<file path="src/rtl/bp_pkg.sv">
// Types and widths shared between the gshare predictor and the branch resolve queue.
package bp_pkg;

   localparam int PC_W   = 7;
   localparam int HIST_W = 7;

   typedef struct packed {
      logic [PC_W-1:0]   pc;
      logic [HIST_W-1:0] history;
      logic              pred_taken;
   } brq_entry_t;

   typedef enum logic {
      RUN     = 1'b0,
      RECOVER = 1'b1
   } brq_state_t;

   function automatic logic [15:0] sat_inc16(input logic [15:0] v);
      return (v == 16'hFFFF) ? v : v + 16'd1;
   endfunction

endpackage

</file>
<file path="src/rtl/branch_resolve_queue_if.sv">
// Bundle of the allocate/resolve/train traffic between the predictor pipeline and the resolve queue.
// Handshake: an allocation transfers on a rising edge where alloc_valid && alloc_ready; resolve_valid has no ready.
interface branch_resolve_queue_if #(
   parameter int PC_W   = bp_pkg::PC_W,
   parameter int HIST_W = bp_pkg::HIST_W,
   parameter int DEPTH  = 4
) ();
   localparam int CNT_W = $clog2(DEPTH + 1);

   logic              alloc_valid;
   logic              alloc_ready;
   logic [PC_W-1:0]   alloc_pc;
   logic [HIST_W-1:0] alloc_history;
   logic              alloc_pred_taken;
   logic              resolve_valid;
   logic              resolve_taken;
   logic              train_valid;
   logic [PC_W-1:0]   train_pc;
   logic [HIST_W-1:0] train_history;
   logic              train_taken;
   logic              train_mispredicted;
   logic              flush;
   logic              resolve_err;
   logic [CNT_W-1:0]  count;
   logic [15:0]       stat_resolved;
   logic [15:0]       stat_mispred;

   modport master (
      output alloc_valid, alloc_pc, alloc_history, alloc_pred_taken, resolve_valid, resolve_taken,
      input  alloc_ready, train_valid, train_pc, train_history, train_taken, train_mispredicted,
             flush, resolve_err, count, stat_resolved, stat_mispred
   );

   modport slave (
      input  alloc_valid, alloc_pc, alloc_history, alloc_pred_taken, resolve_valid, resolve_taken,
      output alloc_ready, train_valid, train_pc, train_history, train_taken, train_mispredicted,
             flush, resolve_err, count, stat_resolved, stat_mispred
   );
endinterface

</file>
<file path="src/rtl/brq_entry_fifo.sv">
// Circular storage of in-flight branch entries with occupancy tracking and a synchronous clear.
module brq_entry_fifo
   import bp_pkg::*;
#(
   parameter int DEPTH = 4
) (
   input  logic                       clk,
   input  logic                       rst_n,
   input  logic                       clr_i,
   input  logic                       push_i,
   input  logic                       pop_i,
   input  brq_entry_t                 wdata_i,
   output brq_entry_t                 rdata_o,
   output logic [$clog2(DEPTH+1)-1:0] count_o,
   output logic                       full_o,
   output logic                       empty_o
);
   localparam int PTR_W = $clog2(DEPTH);
   localparam int CNT_W = $clog2(DEPTH + 1);

   brq_entry_t       mem_q [DEPTH];
   logic [PTR_W-1:0] wr_ptr_q, wr_ptr_d, rd_ptr_q, rd_ptr_d;
   logic [CNT_W-1:0] count_q, count_d;
   logic             push_ok, pop_ok;

   assign full_o  = (count_q == CNT_W'(DEPTH));
   assign empty_o = (count_q == '0);
   assign push_ok = push_i && !full_o;
   assign pop_ok  = pop_i && !empty_o;
   assign rdata_o = mem_q[rd_ptr_q];
   assign count_o = count_q;

   // Clear wins over any same-cycle push or pop.
   always_comb begin
      wr_ptr_d = wr_ptr_q;
      rd_ptr_d = rd_ptr_q;
      count_d  = count_q;
      if (clr_i) begin
         wr_ptr_d = '0;
         rd_ptr_d = '0;
         count_d  = '0;
      end else begin
         if (push_ok) wr_ptr_d = wr_ptr_q + PTR_W'(1);
         if (pop_ok)  rd_ptr_d = rd_ptr_q + PTR_W'(1);
         case ({push_ok, pop_ok})
            2'b10:   count_d = count_q + CNT_W'(1);
            2'b01:   count_d = count_q - CNT_W'(1);
            default: count_d = count_q;
         endcase
      end
   end

   always_ff @(posedge clk or negedge rst_n) begin
      if (!rst_n) begin
         wr_ptr_q <= '0;
         rd_ptr_q <= '0;
         count_q  <= '0;
      end else begin
         wr_ptr_q <= wr_ptr_d;
         rd_ptr_q <= rd_ptr_d;
         count_q  <= count_d;
      end
   end

   always_ff @(posedge clk) begin
      if (push_ok && !clr_i) mem_q[wr_ptr_q] <= wdata_i;
   end

endmodule

</file>
<file path="src/rtl/branch_resolve_queue.sv">
// In-order queue of predicted branches; trains the predictor on resolve and flushes on mispredict.
// Optional BRQ_STATS_EN builds saturating resolved/mispredict counters; otherwise they read zero.
module branch_resolve_queue
   import bp_pkg::*;
#(
   parameter int DEPTH = 4
) (
   input  logic                         clk,
   input  logic                         rst_n,
   branch_resolve_queue_if.slave        bus,
   output brq_state_t                   state_o
);
   brq_state_t  state_q, state_d;
   brq_entry_t  head, wentry;
   logic        full, empty, pop, push, mispred, err;

   logic              train_valid_q, train_taken_q, train_mis_q, flush_q, err_q;
   logic [PC_W-1:0]   train_pc_q;
   logic [HIST_W-1:0] train_hist_q;

   assign bus.alloc_ready = (state_q == RUN) && !full;
   assign push    = bus.alloc_valid && bus.alloc_ready;
   assign pop     = bus.resolve_valid && !empty && (state_q == RUN);
   assign err     = bus.resolve_valid && empty && (state_q == RUN);
   assign mispred = pop && (head.pred_taken ^ bus.resolve_taken);
   assign wentry  = '{pc: bus.alloc_pc, history: bus.alloc_history, pred_taken: bus.alloc_pred_taken};

   brq_entry_fifo #(.DEPTH(DEPTH)) u_fifo (
      .clk     (clk),
      .rst_n   (rst_n),
      .clr_i   (mispred),
      .push_i  (push),
      .pop_i   (pop),
      .wdata_i (wentry),
      .rdata_o (head),
      .count_o (bus.count),
      .full_o  (full),
      .empty_o (empty)
   );

   always_comb begin
      state_d = state_q;
      case (state_q)
         RUN:     if (mispred) state_d = RECOVER;
         RECOVER: state_d = RUN;
         default: state_d = RUN;
      endcase
   end

   always_ff @(posedge clk or negedge rst_n) begin
      if (!rst_n) begin
         state_q       <= RUN;
         train_valid_q <= 1'b0;
         train_pc_q    <= '0;
         train_hist_q  <= '0;
         train_taken_q <= 1'b0;
         train_mis_q   <= 1'b0;
         flush_q       <= 1'b0;
         err_q         <= 1'b0;
      end else begin
         state_q       <= state_d;
         train_valid_q <= pop;
         flush_q       <= mispred;
         err_q         <= err;
         if (pop) begin
            train_pc_q    <= head.pc;
            train_hist_q  <= head.history;
            train_taken_q <= bus.resolve_taken;
            train_mis_q   <= mispred;
         end
      end
   end

`ifdef BRQ_STATS_EN
   logic [15:0] stat_res_q, stat_mis_q;

   always_ff @(posedge clk or negedge rst_n) begin
      if (!rst_n) begin
         stat_res_q <= '0;
         stat_mis_q <= '0;
      end else begin
         if (pop)     stat_res_q <= sat_inc16(stat_res_q);
         if (mispred) stat_mis_q <= sat_inc16(stat_mis_q);
      end
   end

   assign bus.stat_resolved = stat_res_q;
   assign bus.stat_mispred  = stat_mis_q;
`else
   assign bus.stat_resolved = 16'h0000;
   assign bus.stat_mispred  = 16'h0000;
`endif

   assign bus.train_valid        = train_valid_q;
   assign bus.train_pc           = train_pc_q;
   assign bus.train_history      = train_hist_q;
   assign bus.train_taken        = train_taken_q;
   assign bus.train_mispredicted = train_mis_q;
   assign bus.flush              = flush_q;
   assign bus.resolve_err        = err_q;
   assign state_o                = state_q;

endmodule

</file>
<file path="src/flat_wrapper.sv">
// flat-port wrapper written by rule: the top's interface ports become plain ports
module branch_resolve_queue_flat import bp_pkg::*;
#(
   parameter int DEPTH = 4
)
  (clk, rst_n, state_o, bus_alloc_valid, bus_alloc_pc, bus_alloc_history, bus_alloc_pred_taken, bus_resolve_valid, bus_resolve_taken, bus_alloc_ready, bus_train_valid, bus_train_pc, bus_train_history, bus_train_taken, bus_train_mispredicted, bus_flush, bus_resolve_err, bus_count, bus_stat_resolved, bus_stat_mispred);
  branch_resolve_queue_if #(.PC_W(7), .HIST_W(7), .DEPTH(DEPTH)) bus_i ();
  input  logic clk;
  input  logic rst_n;
  output brq_state_t state_o;
  input wire logic [$bits(bus_i.alloc_valid)-1:0] bus_alloc_valid;
  input wire logic [$bits(bus_i.alloc_pc)-1:0] bus_alloc_pc;
  input wire logic [$bits(bus_i.alloc_history)-1:0] bus_alloc_history;
  input wire logic [$bits(bus_i.alloc_pred_taken)-1:0] bus_alloc_pred_taken;
  input wire logic [$bits(bus_i.resolve_valid)-1:0] bus_resolve_valid;
  input wire logic [$bits(bus_i.resolve_taken)-1:0] bus_resolve_taken;
  output wire logic [$bits(bus_i.alloc_ready)-1:0] bus_alloc_ready;
  output wire logic [$bits(bus_i.train_valid)-1:0] bus_train_valid;
  output wire logic [$bits(bus_i.train_pc)-1:0] bus_train_pc;
  output wire logic [$bits(bus_i.train_history)-1:0] bus_train_history;
  output wire logic [$bits(bus_i.train_taken)-1:0] bus_train_taken;
  output wire logic [$bits(bus_i.train_mispredicted)-1:0] bus_train_mispredicted;
  output wire logic [$bits(bus_i.flush)-1:0] bus_flush;
  output wire logic [$bits(bus_i.resolve_err)-1:0] bus_resolve_err;
  output wire logic [$bits(bus_i.count)-1:0] bus_count;
  output wire logic [$bits(bus_i.stat_resolved)-1:0] bus_stat_resolved;
  output wire logic [$bits(bus_i.stat_mispred)-1:0] bus_stat_mispred;
  assign bus_i.alloc_valid = bus_alloc_valid;
  assign bus_i.alloc_pc = bus_alloc_pc;
  assign bus_i.alloc_history = bus_alloc_history;
  assign bus_i.alloc_pred_taken = bus_alloc_pred_taken;
  assign bus_i.resolve_valid = bus_resolve_valid;
  assign bus_i.resolve_taken = bus_resolve_taken;
  assign bus_alloc_ready = bus_i.alloc_ready;
  assign bus_train_valid = bus_i.train_valid;
  assign bus_train_pc = bus_i.train_pc;
  assign bus_train_history = bus_i.train_history;
  assign bus_train_taken = bus_i.train_taken;
  assign bus_train_mispredicted = bus_i.train_mispredicted;
  assign bus_flush = bus_i.flush;
  assign bus_resolve_err = bus_i.resolve_err;
  assign bus_count = bus_i.count;
  assign bus_stat_resolved = bus_i.stat_resolved;
  assign bus_stat_mispred = bus_i.stat_mispred;
  branch_resolve_queue #(.DEPTH(DEPTH)) u_core (.clk(clk), .rst_n(rst_n), .bus(bus_i), .state_o(state_o));
endmodule
</file>
<file path="config.mk">
export PLATFORM = asap7
export DESIGN_NAME = branch_resolve_queue_flat
export DESIGN_NICKNAME = d
export VERILOG_FILES = /design/src/rtl/bp_pkg.sv /design/src/rtl/branch_resolve_queue_if.sv /design/src/rtl/brq_entry_fifo.sv /design/src/rtl/branch_resolve_queue.sv /design/src/flat_wrapper.sv
export SDC_FILE = /design/constraint.sdc
export NUM_CORES = 1
export LEC_CHECK = 0
export BUFFER_PORTS_ARGS = -buffer_cell BUFx2_ASAP7_75t_R
export CORE_AREA = 0.5 0.5 15 15.2
export CORNER = BC
export CTS_CLUSTER_DIAMETER = 15
export DETAILED_ROUTE_END_ITERATION = 10
export DIE_AREA = 0 0 15.5 15.7
export PLACE_DENSITY = 0.47
export SKIP_LAST_GASP = 1
export SYNTH_ARGS = -nofsm -noshare
export SYNTH_HDL_FRONTEND = slang
export SYNTH_SLANG_ARGS = --single-unit
</file>
<file path="constraint.sdc">
# times in ps, capacitances in fF
create_clock -name clk -period 535 [get_ports clk]
set_input_delay 107 -clock clk [delete_from_list [all_inputs] [get_ports clk]]
set_output_delay 107 -clock clk [all_outputs]
set_load 1 [all_outputs]
</file>
**After elaboration in Yosys (flattened, before gate mapping)**

Memories as Yosys holds them, arrays and structs flattened.
Cells that the tools add are included.

- Memories kept: 1
- Word-level logic and storage cells: 48
- Input bits: 20
- Register bits after elaboration: 27
- Memory bits (writable): 60
- Output and inout bits: 56

Memory list:

| memory | words | bits a word | read ports | clocked after memory_dff | wr ports | line | RTL |
|---|---|---|---|---|---|---|---|
| u_core.u_fifo.mem_q | 4 | 15 | 1 | 0 | 1 | brq_entry_fifo.sv:21 | `brq_entry_t mem_q [DEPTH];` |

- Multiplexer cells: 10
- $add $sub $neg: 4
- Reduce and logical (&&, ||, !) cells: 17
- Equality and inequality tests: 3
- Bitwise operators: 2

Operator list:

| cell | number |
|---|---|
| logical AND 1 bit | 10 |
| 2-to-1 mux 2 bit | 4 |
| case mux 3 bit (2 select lines) | 1 |
| adder 2 x 1 -> 2 bit, second input constant | 2 |
| nonzero test 2 bit | 2 |
| adder 3 x 1 -> 3 bit, second input constant | 1 |
| == test 3 bit, second input constant | 1 |
| zero test 1 bit | 3 |
| zero test 3 bit | 1 |
| 2-to-1 mux 1 bit | 3 |
| 2-to-1 mux 3 bit | 1 |
| nonzero test 3 bit | 1 |
| subtractor 3 x 1 -> 3 bit, second input constant | 1 |
| == test 2 x 1 -> 1 bit, second input constant | 1 |
| == test 2 bit, second input constant | 1 |
| case mux 1 bit (2 select lines) | 1 |
| NOT 1 bit | 1 |
| bitwise XOR 1 bit | 1 |

**Longest topological paths before layout**

Gate-level depths: netlist of the first run.

- Depth in word-level cells: 9
- Mapped depth: 9
- Mapped depth without buffers: 7

**By module**

From an unflattened synthesis of the first run, not the netlist that was laid out.

- Cells, all modules: 499
- Area, all modules: 63.102 um^2

By module, submodules not included:

| module | area an instance (um^2) | seq. area each (um^2) | instances | cells each |
|---|---|---|---|---|
| brq_entry_fifo | 48.304 | 20.150 | 1 | 382 |
| branch_resolve_queue | 14.799 | 7.203 | 1 | 117 |

**Least setup slack after synthesis of the first run**

No wires, ideal clock.

- Kind: input -> register
- Start: input port bus_resolve_taken
- End: register u_core.u_fifo.count_q[1] (netlist: u_core.u_fifo.count_o[1])
- Path buffers: 2
- Data required time: 519.7 ps
- Stages: 9
- Setup time: 15.3 ps
- Slack: 251.9 ps
- Arrival time: 267.8 ps
- Cell sequence: BUFx3 > OR2x2 > AO211x2 > OA21x2 > AO31x2 > INVx5 > BUFx6f > OR3x1 > NAND3x1

- Word-level cells in the longest chain between the ends: 3
- Elaborated cells on any way between the ends: 4
- Classes of those cells: mux: 1; bitwise: 1; reduce/logical: 2

Ends and longest elaborated chain:

| item | line | RTL |
|---|---|---|
| from (decl) | flat_wrapper.sv:16 | `input wire logic [$bits(bus_i.resolve_taken)-1:0] bus_resolve_taken;` |
| bitwise XOR 1 bit * | branch_resolve_queue.sv:25 | `assign mispred = pop && (head.pred_taken ^ bus.resolve_taken);` |
| logical AND 1 bit * | branch_resolve_queue.sv:25 |  |
| net u_core.mispred | branch_resolve_queue.sv:15 | `logic full, empty, pop, push, mispred, err;` |
| nonzero test 3 bit (no line) / 2-to-1 mux 3 bit (equally long branches) | - |  |
| to (signal assigned) | brq_entry_fifo.sv:61 | `count_q <= count_d;` |
| to (decl) | brq_entry_fifo.sv:23 | `logic [CNT_W-1:0] count_q, count_d;` |

The timed path passes the listed nets; every way through them passes the cells marked *.
A chain may end at the register's enable or synchronous reset.

**Final worst setup path of the first run**

- Start: register u_core.u_fifo.rd_ptr_q[0]
- End: memory u_core.u_fifo.mem_q[1][11] in the netlist's numbering

- Word-level cells in the longest chain between the ends: 7

Ends and longest elaborated chain:

| item | line | RTL |
|---|---|---|
| from (decl) | brq_entry_fifo.sv:22 | `logic [PTR_W-1:0] wr_ptr_q, wr_ptr_d, rd_ptr_q, rd_ptr_d;` |
| from (signal assigned) | brq_entry_fifo.sv:60 | `rd_ptr_q <= rd_ptr_d;` |
| memory read (4 x 15 bit) | - |  |
| bitwise XOR 1 bit | branch_resolve_queue.sv:25 |  |
| logical AND 1 bit | branch_resolve_queue.sv:25 |  |
| zero test 1 bit | brq_entry_fifo.sv:66 | `if (push_ok && !clr_i) mem_q[wr_ptr_q] <= wdata_i;` |
| logical AND 1 bit | brq_entry_fifo.sv:66 |  |
| 2-to-1 mux 1 bit | brq_entry_fifo.sv:66 |  |
| 2-to-1 mux 1 bit (not written as such) | brq_entry_fifo.sv:66 |  |
| to (decl) | brq_entry_fifo.sv:21 |  |

No other way between the ends.

==> impl_results.md, run 1 <==
- CTS Hold Bufs: 0
- Max stage delay on crit path: ~100 ps
- Most common cell after layout, fill and taps aside: INVx1
- Post-Route WL: around 1300 um
- Slew Viols, Final: 0
- Achievable frequency: roughly 2700 MHz
- P_int: about 850 uW
- Worst path required time: roughly 580 ps
- Flop pwr share: between 40% and 50%
- Synth unique cells: 34
- WS Path Type: flip-flop to flip-flop
- DRT iter0 DRCs: 102
- Slowest CP cell: DFFASRHQNx1
- Cts repair resizes: 0
- Switching fraction of total power: a little over a third
- Total grt overflow: 0
- Leak: between 0.03 and 0.04 uW
- Synth Warn #: 1
- Core area: 210 um^2
- Setup violators final: 0
- Hold Crit Class: flip-flop to flip-flop
- Status: complete, no violations
- Synth Register Bits: 86
- Final critical-path required period: around 370 ps
- Die X: between 15 and 20 um
- Hpwl dp: ~850 um
- Inserted Diodes: 0
- Post-synthesis cell area: 62.1 um^2
- Avg Inst Size Synth: about 0.12 um^2
- RSZ-0062 raised after global routing: no
- Clk root buf: BUFx4
- Vert. Die Dim: around 16 um
- Hold_sp: u_core.u_fifo.mem_q[3][4]
- CP Cell Sequence: INVx1 > AO21x1 > OR3x1 > AO31x2 > INVx5 > NOR2x2 > OA21x2
- CP startpoint: u_core.u_fifo.rd_ptr_q[0]
- CP Launch Type: flip-flop
- CP Capture Type: flip-flop
- Final setup skew: around 3.5 ps
- Crit path arrival time: about 410 ps
- Global-route wire length before repair: between 1500 and 2000 um
- Post-route antenna net violation count: 0
- TritonCTS clock tree: done
- Placer Congestion: approximately 0.53
- Final net count: between 500 and 600
- Row count: 54
- IO Port Bufs: between 40 and 50
- Share of cells above drive strength 1: 27.5%
- CP Max Fanout: 36
- DP Area: ~66 um^2
- Drt first pass iters: 4
- Initial Util: 29.6%
- Worst vdd ir: about 3000 uV
- P&R area growth vs syn: 9.34%
- Hold Slack: roughly 45 ps
- Die footprint: ~240 um^2
- Largest net degree at the start of global routing: 38
- Clock Power Share: between 10 and 15%
- Post-CTS Setup Repair Bufs: 0
- Worst-skew pair later-pin latency: between 40 and 50 ps
- Logic pwr share: 47.6%
- I/O Pins: 76
- Clk buf depth: 2
- Via count: approximately 4100
- CTS sink cnt: 86
- Worst Max-Slew Pin Slew: roughly 150 ps
- Synth Instances: roughly 500
- Post-DR wirelength/cell: roughly 1.9 um
- Fin util: about a third
- Vias per inst: ~6.2
- Global Route Usage Sum: 6.48%
- Max_cap viols: 0
- Drt drc: 0
- H-tree Lvls: 3
- NetSw: roughly 470 uW
- CTS buffer count: 9
- Reg clk slew, reported paths: about 20 ps
- Reg-to-reg startpoint: u_core.u_fifo.rd_ptr_q[0]
- Slew margin rel.: a little over half
- Setup_tns: 0 ps
- Fin. Hold Viols: 0
- Post-synthesis sequential area ratio: 44.0%
- Most frequent cells in the layout: 88 x INVx1, 60 x DFFHQNx1, 49 x OR3x1, 48 x OA21x2, 45 x BUFx2
- Pwr per Cell Area: about 19000 nW/um^2
- Final Cell Area: between 60 and 70 um^2
- Vias in the first global route: around 3800
- Final worst-path cycle share: 68.7%
## final timing paths
path                                               to  slack [ps]  cells after the start
max                        u_core.u_fifo.mem_q[1][11]         168                      7
min                         u_core.u_fifo.mem_q[3][4]          45                      2
max reg2reg                u_core.u_fifo.mem_q[1][11]         168                      7
min reg2reg                 u_core.u_fifo.mem_q[3][4]          45                      2
max in group asynchronous      u_core.bus.train_pc[2]         443                      1
min in group asynchronous      u_core.bus.resolve_err          69                      1
## synth_stat cells
library cell / instances / area share, %
INVx1: 88 / 6.2
DFFHQNx1: 60 / 28
BUFx2: 55 / 6.5
OR3x1: 49 / 6.9
OA21x2: 48 / 7.9
AO21x1: 41 / 5.8
AND3x1: 36 / 5.1
NAND2x1: 35 / 4.9
OA211x2: 28 / 5.3
DFFASRHQNx1: 26 / 16
AND2x2: 7 / 0.99
BUFx3: 5 / 0.70
AOI21x1: 2 / 0.38
NAND2x2: 2 / 0.47
NAND3x1: 2 / 0.52
NOR2x2: 2 / 0.47
OAI21x1: 2 / 0.38
XNOR2x2: 2 / 0.52
AND4x1: 1 / 0.16
AO211x2: 1 / 0.38
AO22x1: 1 / 0.21
AO31x2: 1 / 0.38
AOI211x1: 1 / 0.28
BUFx4f: 1 / 0.19
BUFx6f: 1 / 0.23
INVx2: 1 / 0.094
INVx5: 1 / 0.16
NOR2x1: 1 / 0.14
NOR3x1: 1 / 0.26
OR2x2: 1 / 0.14
OR4x1: 1 / 0.16
OR5x1: 1 / 0.19
TIEHIx1: 1 / 0.070
TIELOx1: 1 / 0.070
## routing by layer
metal / GRT usage (%) / wire length, um / vias to the layer above / share of wire [%]
M6: 0 / 0 / 0 / 0
M2: 16.1 / 580 / 2251 / 46
M3: 11.8 / 571 / 180 / 45
M5: 2.26 / 44 / 0 / 3.5
M1: - / - / 1659 / -
M4: 1.64 / 75 / 56 / 5.9
M7: 0 / 0 / - / 0
## through the flow
stage	cells	worst slack, ps	power, uW
floorplan	562	252	1100
global placement	652	164	1170
detailed placement	652	162	1170
CTS	668	171	1320
global route	668	152	1370
finish	668	168	1320
## cell type report
type | count | area, um^2
fill | 1033 | 142
sequential | 86 | 27.4
multi-input combinational | 266 | 26.0
inverter | 90 | 4.01
timing repair buffer | 44 | 3.22
tap | 108 | 3.15
tie | 58 | 2.54
clock buffer | 15 | 1.62
clock inverter | 1 | 0.0729
## logic make-up (layout without fill, tap and decap cells)
| logic type | count (synthesis) | after routing | share of synthesized area, % |
|---|---|---|---|
| buffers and inverters | 152 | 150 | 14.0 |
| AO/OA/AOI/OAI | 125 | 125 | 20.9 |
| other | 2 | 58 | 0.141 |
| flip-flops | 86 | 86 | 44.0 |
| XOR/XNOR | 2 | 2 | 0.516 |
| AND/OR/NAND/NOR | 139 | 139 | 20.4 |
## sequential cells by signal, indices dropped and copies added, names as in the netlist
| name | flops |
|---|---|
| u_core.bus.flush | 1 |
| u_core.bus.resolve_err | 1 |
| u_core.bus.train_history | 7 |
| u_core.bus.train_mispredicted | 1 |
| u_core.bus.train_pc | 7 |
| u_core.bus.train_taken | 1 |
| u_core.bus.train_valid | 1 |
| u_core.u_fifo.count_o | 3 |
| u_core.u_fifo.mem_q | 60 |
| u_core.u_fifo.rd_ptr_q | 2 |
| u_core.u_fifo.wr_ptr_q | 2 |
## power groups by stage
| stage | clock [uW] | combinational (uW) | sequential, uW |
|---|---|---|---|
| after floorplan | 0 | 579 | 520 |
| after global placement | 0 | 623 | 549 |
| after detailed placement | 0 | 626 | 549 |
| after CTS | 156 | 629 | 539 |
| after global routing | 164 | 660 | 545 |
| final | 152 | 626 | 538 |
## worst max-delay path, delay by kind of cell (launching register included)
family / cells / cell delay [ps]
AO/OA/AOI/OAI: 3 / 112
buffers and inverters: 2 / 76
flip-flops: 1 / 102
AND/OR/NAND/NOR: 2 / 63
No activity file was read; power rests on OpenSTA's default activity.
==> inputs of run 2 (changes only) <==
Settings changed: PLACE_DENSITY 0.47 to 0.49.
Clock period 535 ps to 329 ps, I/O delays scaled along.
==> run 2 against run 1 <==
  * Global-route usage is 0.16 points higher
  * Fmax up 34%
  * Sequential power is 58% higher
  * Power increased by 64%
  * Count of clock-buffer cells in the layout is 1 higher
  * Setup slack worse by 110 ps
  * Via count rose by 4.5%
  * First-iteration DRC count shrank 29%
  * Non-clock buffer count up 8
  * Sequential share of layout area fell by 0.47 points
  * Clock power rose by 66%
  * Utilization up 0.38 points
==> impl_results.md, run 2 (same netlist as run 1, synthesis figures left out) <==
- Status: complete, no violations
- Total grt overflow: 0
- Final net count: around 600
- Worst path required time: 369 ps
- Cell count after placement: 660
- Reg clk slew, reported paths: approximately 20 ps
- WS Path Type: flip-flop to flip-flop
- Initial Util: a little under 30%
- RR Endpoint: u_core.u_fifo.mem_q[2][9]
- H-tree Lvls: 3
- RSZ-0062 raised after global routing: no
- I/O Pins: 76
- M3 routed WL: 577 um
- CP Capture Type: flip-flop
- Most frequent cells in the layout: 88 x INVx1, 60 x DFFHQNx1, 49 x OR3x1, 48 x OA21x2, 47 x BUFx2
- Most common cell after layout, fill and taps aside: INVx1
- CTS Hold Bufs: 0
- Die X: between 15 and 20 um
- Reg-to-reg startpoint: u_core.u_fifo.rd_ptr_q[1]
- Post-route antenna net violation count: 0
- Hpwl dp: 875 um
- Post-Place Setup Slack: around 67 ps
- Leak: 0.0364 uW
- P&R area growth vs syn: 10.6%
- IO Port Bufs: 43
- Drt drc: 0
- DRT iter0 DRCs: approximately 70
- Share of cells above drive strength 1: between 20% and 30%
- Reg2Reg Depth: 7
- Max reg flops: 60
- Fin. Hold Viols: 0
- Achievable frequency: ~3700 MHz
- Hold Slack: just under 30 ps
- Final setup skew: around 3.1 ps
- Row count: 54
- DRT M2 WL: around 600 um
- Finished Layout Cells: ~680
- Clk root buf: BUFx4
- Post-DR wirelength/cell: approximately 1.9 um
- CP Max Fanout: 36
- Vert. Die Dim: between 15 and 20 um
- Die footprint: 243 um^2
- Slew Viols, Final: 0
- Flop2flop setup slack: approximately 56 ps
- CTS sink cnt: 86
- Largest net degree at the start of global routing: 37
- TritonCTS clock tree: done
- Setup_tns: 0 ps
- Worst vdd ir: slightly below 5000 uV
- Final critical-path required period: between 200 and 300 ps
- Post-Route WL: between 1000 and 1500 um
- Slew margin rel.: ~65%
- Global Route Usage Sum: around 6.6%
- Drt first pass iters: 4
- Vias per inst: 6.41
- Crit path arrival time: about 310 ps
- Placer Congestion: 0.556
- Setup ws final: 55.6 ps
- Fin util: around 33%
- Clk buf depth: 2
- Post-CTS Setup Repair Bufs: 0
- Core area: between 200 and 250 um^2
- Global-route wire length before repair: ~2000 um
- Via count: 4332
- CTS buffer count: 9
- Setup violators final: 0
- Cts repair resizes: 0
- M4 Routed Length: 78 um
- Worst-skew pair later-pin latency: around 48 ps
- Inserted Diodes: 0
- Vias in the first global route: approximately 4000
- Register with the most flip-flops: u_core.u_fifo.mem_q
- Pwr per Cell Area: approximately 31000 nW/um^2
- Hold Crit Class: primary input to async pin
- Final worst-path cycle share: 83.1%
- Max_cap viols: 0
- Worst Max-Slew Pin Slew: between 100 and 150 ps
- CP Launch Type: flip-flop
[run 2: cell types whose count changed in the layout (fill, tap and decap cells not counted)]
cell,delta
INVx3,-1
BUFx8,+1
BUFx4,-2
BUFx3,+7
BUFx2,+2
BUFx6f,+1
[run 2: report_power, final]
group | switching, uW | total (uW) | internal, uW
Clock | 131 | 253 | 122
Combinational | 521 | 1060 | 537
Sequential | 112 | 851 | 740
[run 2: metal layers]
layer  global-route usage [%]  share of wire (%)
M4                       1.78                6.0
M6                          0                  0
M5                       2.29                3.4
M2                       16.5                 46
M7                          0                  0
M3                       12.0                 44
[run 2: worst max path at each step]
stage,startpoint,endpoint,slack (ps)
floorplan,bus_resolve_taken,u_core.u_fifo.count_o[1],87
finish,u_core.u_fifo.rd_ptr_q[1],u_core.u_fifo.mem_q[2][9],56
global placement,bus_resolve_taken,u_core.u_fifo.mem_q[3][9],65
global route,u_core.u_fifo.rd_ptr_q[1],u_core.u_fifo.mem_q[2][8],46
detailed placement,bus_resolve_taken,u_core.u_fifo.mem_q[3][9],67
CTS,u_core.u_fifo.rd_ptr_q[0],u_core.u_fifo.mem_q[3][9],71
[run 2: worst max-delay path, stage by stage (launching register included)]
cell and delay (ps):
DFFASRHQNx1 68, INVx2 33, NAND2x1 24, OA21x2 20
AO31x2 22, INVx5 14, NOR2x2 34, OA21x2 23
[run 2: area by class of cell]
type / instances / area (um^2)
fill: 1047 / 141
inverter: 90 / 4.01
clock buffer: 16 / 1.74
tap: 108 / 3.15
multi-input combinational: 266 / 26.0
sequential: 86 / 27.4
timing repair buffer: 52 / 3.98
tie: 58 / 2.54
[run 2: metrics by stage]
stage                     power, uW  area, um^2
after floorplan                1790        64.6
after global placement         1920        67.0
after detailed placement       1930        67.0
after CTS                      2170        68.7
after global routing           2240        68.7
final                          2160        68.7
==> inputs of run 3 (changes only) <==
Settings changed: ABC_AREA set to 1, CORE_AREA 0.5 0.5 15 15.2 to 0.5 0.5 15.7 15.9, DIE_AREA 0 0 15.5 15.7 to 0 0 16.2 16.4, PLACE_DENSITY 0.49 to 0.48.
Clock period 329 ps to 238 ps, I/O delays scaled along.
==> run 3 against run 2 <==
  * Fmax increased by 22%
  * Final area increased by 12%
  * First-iteration DRC count decreased by 57%
  * Cell count increased by 9.2%
  * Clock skew increased by 0.22 ps
  * Die area increased by 9.2%
  * Setup slack got worse by 42 ps
  * Count of clock-buffer cells in the layout decreased by 2
  * Flip-flop and latch count unchanged
  * Worst hold slack got worse by 21 ps
  * Clock power increased by 45%
  * Critical path depth increased by 3
==> impl_results.md, run 3 <==
- Hpwl dp: 981 um
- Global Route Usage Sum: ~6.6%
- Post-synth top cells: 139 x OAI21x1, 110 x INVx1, 70 x OA21x2, 60 x DFFHQNx1, 54 x BUFx2
- Avg Inst Size Synth: between 0.1 and 0.15 um^2
- Die X: 16.2 um
- Synth Register Bits: between 80 and 90
- Synth Warn #: 1
- Final net count: roughly 640
- I/O Pins: 76
- Fin. Hold Viols: 0
- Ranking of synthesized cells by area: DFFHQNx1 26%, OAI21x1 24%, DFFASRHQNx1 14%
- Final setup skew: about 3.3 ps
- Fin util: between 30% and 40%
- Worst Max-Slew Pin Slew: ~95 ps
- CP Cell Sequence: BUFx6f > INVx6 > NOR2x1 > NOR2x1 > OAI21x1 > AOI21x1 > NOR2x2 > NAND2x2 > BUFx6f > OAI21x1
- Slowest CP cell: DFFASRHQNx1
- DRT iter0 DRCs: 31
- Pwr per Cell Area: around 44000 nW/um^2
- Share of cells above drive strength 1: ~28%
- Placer Congestion: ~0.52
- Vias in the first global route: roughly 4100
- Count leader, synth: OAI21x1
- Clk buf depth: 2
- Top-area cell type share of the netlist area: 25.7%
- WS Path Type: flip-flop to flip-flop
- Worst-skew pair later-pin latency: around 49 ps
- CP Capture Type: flip-flop
- Initial Util: 29.7%
- Reg2Reg Depth: 10
- Final critical-path required period: roughly 220 ps
- Max stage delay on crit path: around 45 ps
- Status: complete, no violations
- Post-route antenna net violation count: 0
- Synth unique cells: 22
- Hold Crit Class: primary input to async pin
- IO Port Bufs: 43
- Post-synthesis sequential area ratio: between 40% and 50%
- Ys async rst share: a little under a third
- Cts repair resizes: 0
- Slew margin rel.: 70.4%
- CTS buffer count: 9
- Achievable frequency: 4460 MHz
- Core area: about 230 um^2
- Max_cap viols: 0
- Total grt overflow: 0
- Most frequent cells in the layout: 139 x OAI21x1, 110 x INVx1, 70 x OA21x2, 60 x DFFHQNx1, 44 x BUFx2
- RSZ-0062 raised after global routing: no
- Post-DR wirelength/cell: between 1.5 and 2 um
- Worst vdd ir: around 10000 uV
- Register with the most flip-flops: u_core.u_fifo.mem_q
- Most common cell after layout, fill and taps aside: OAI21x1
- Vert. Die Dim: approximately 16 um
- Vias per inst: slightly above 6
- TritonCTS clock tree: done
- CTS sink cnt: 86
- Reg clk slew, reported paths: slightly above 20 ps
- P&R area growth vs syn: 13.1%
- CP Max Fanout: 20
- Drt drc: 0
- Clk root buf: BUFx4
- Fillers: between 1000 and 1500
- Inserted Diodes: 0
- RR Endpoint: u_core.u_fifo.mem_q[1][10]
- CP Launch Type: flip-flop
- Final worst-path cycle share: about 94%
- Main synth FF type: DFFHQNx1
- Worst path required time: 275 ps
- Leak: about 0.039 uW
- Setup_tns: 0 ps
- Largest area contributor in the netlist: DFFHQNx1
- Row count: 56
- Synth Instances: 541
- Global-route wire length before repair: ~2200 um
- Post-synthesis cell area: 68.0 um^2
- Via count: roughly 4500
- Die footprint: roughly 270 um^2
- H-tree Lvls: 3
- Drt first pass iters: 2
- Post-Route WL: between 1000 and 1500 um
- Crit path arrival time: roughly 260 ps
- Reg-to-reg startpoint: u_core.u_fifo.rd_ptr_q[0]
- Slew Viols, Final: 0
- Largest net degree at the start of global routing: 31
- Flop2flop setup slack: between 10 and 15 ps
- Max reg flops: 60
- Setup violators final: 0
## run 3: cell count changes after synthesis, moves of 22 or more
| cell | delta |
|---|---|
| OAI21x1 | +137 |
| INVx1 | +22 |
| OA21x2 | +22 |
| OA211x2 | -28 |
| AND3x1 | -34 |
| OR3x1 | -49 |
| AO21x1 | -24 |
## run 3: worst max-delay path: cells and delay by family (launching register included)
family	cells	cell delay (ps)
AO/OA/AOI/OAI	3	40
buffers and inverters	3	55
flip-flops	1	45
AND/OR/NAND/NOR	4	62
## run 3: cell type report
cell class	instances	area, um^2	share of cell area, %
multi-input combinational	279	30.4	39.5
timing repair buffer	73	6.40	8.32
sequential	86	27.4	35.6
clock buffer	14	1.68	2.18
inverter	114	5.15	6.69
tap	112	3.27	4.25
tie	58	2.54	3.30
clock inverter	2	0.146	0.190
## run 3: metrics by stage
stage,hold slack [ps],cell area [um^2],setup WS [ps],total power [uW],std cells
floorplan,30.7,70.5,21.2,2760,597
finish,8.37,76.9,13.6,3370,738
CTS,9.45,75.6,3.57,3370,727
detailed placement,41.4,73.8,2.59,3020,711
global route,8.54,76.9,3.60,3520,738
global placement,41.0,73.8,4.88,3000,711
## run 3: cells by family (layout without fill, tap and decap cells)
kind of cell | count (synthesis) | in the layout | synth area share, %
xor+xnor | 1 | 1 | 0.236
compound gates | 238 | 238 | 38.6
buf+inv | 174 | 203 | 15.0
flops | 86 | 86 | 40.2
simple gates | 40 | 40 | 5.83
other cells | 2 | 58 | 0.129
## run 3: worst max path at each step
| stage | start | to | slack [ps] | depth (start not counted) |
|---|---|---|---|---|
| floorplan | u_core.u_fifo.count_o[0] | u_core.u_fifo.mem_q[1][0] | 21 | 8 |
| global placement | u_core.u_fifo.rd_ptr_q[0] | u_core.u_fifo.mem_q[3][14] | 5 | 9 |
| detailed placement | u_core.u_fifo.rd_ptr_q[0] | u_core.u_fifo.mem_q[3][11] | 3 | 9 |
| CTS | u_core.u_fifo.rd_ptr_q[0] | u_core.u_fifo.mem_q[3][11] | 4 | 9 |
| global route | u_core.u_fifo.rd_ptr_q[0] | u_core.u_fifo.mem_q[0][1] | 4 | 10 |
| finish | u_core.u_fifo.rd_ptr_q[0] | u_core.u_fifo.mem_q[1][10] | 14 | 10 |
## run 3: layer usage
metal	vias to the layer above	global-route usage [%]	wire length [um]	part of all wire (%)
M7	-	0	0	0
M6	0	0	0	0
M5	0	2.15	44	3.2
M4	47	1.34	78	5.6
M3	180	12.8	652	47
M2	2444	16.2	618	44
M1	1792	-	-	-
## run 3: power breakdown
part	switching (uW)	internal (uW)	leakage [uW]
logic	1120	789	0.0250
clock network	189	176	0.00145
registers	113	985	0.0124
total	1420	1950	0.0388
## run 3: timing repair
item,CTS,global route
setup buffers,0,11
hold buffers,0,0
endpoints found under the setup margin,0,61
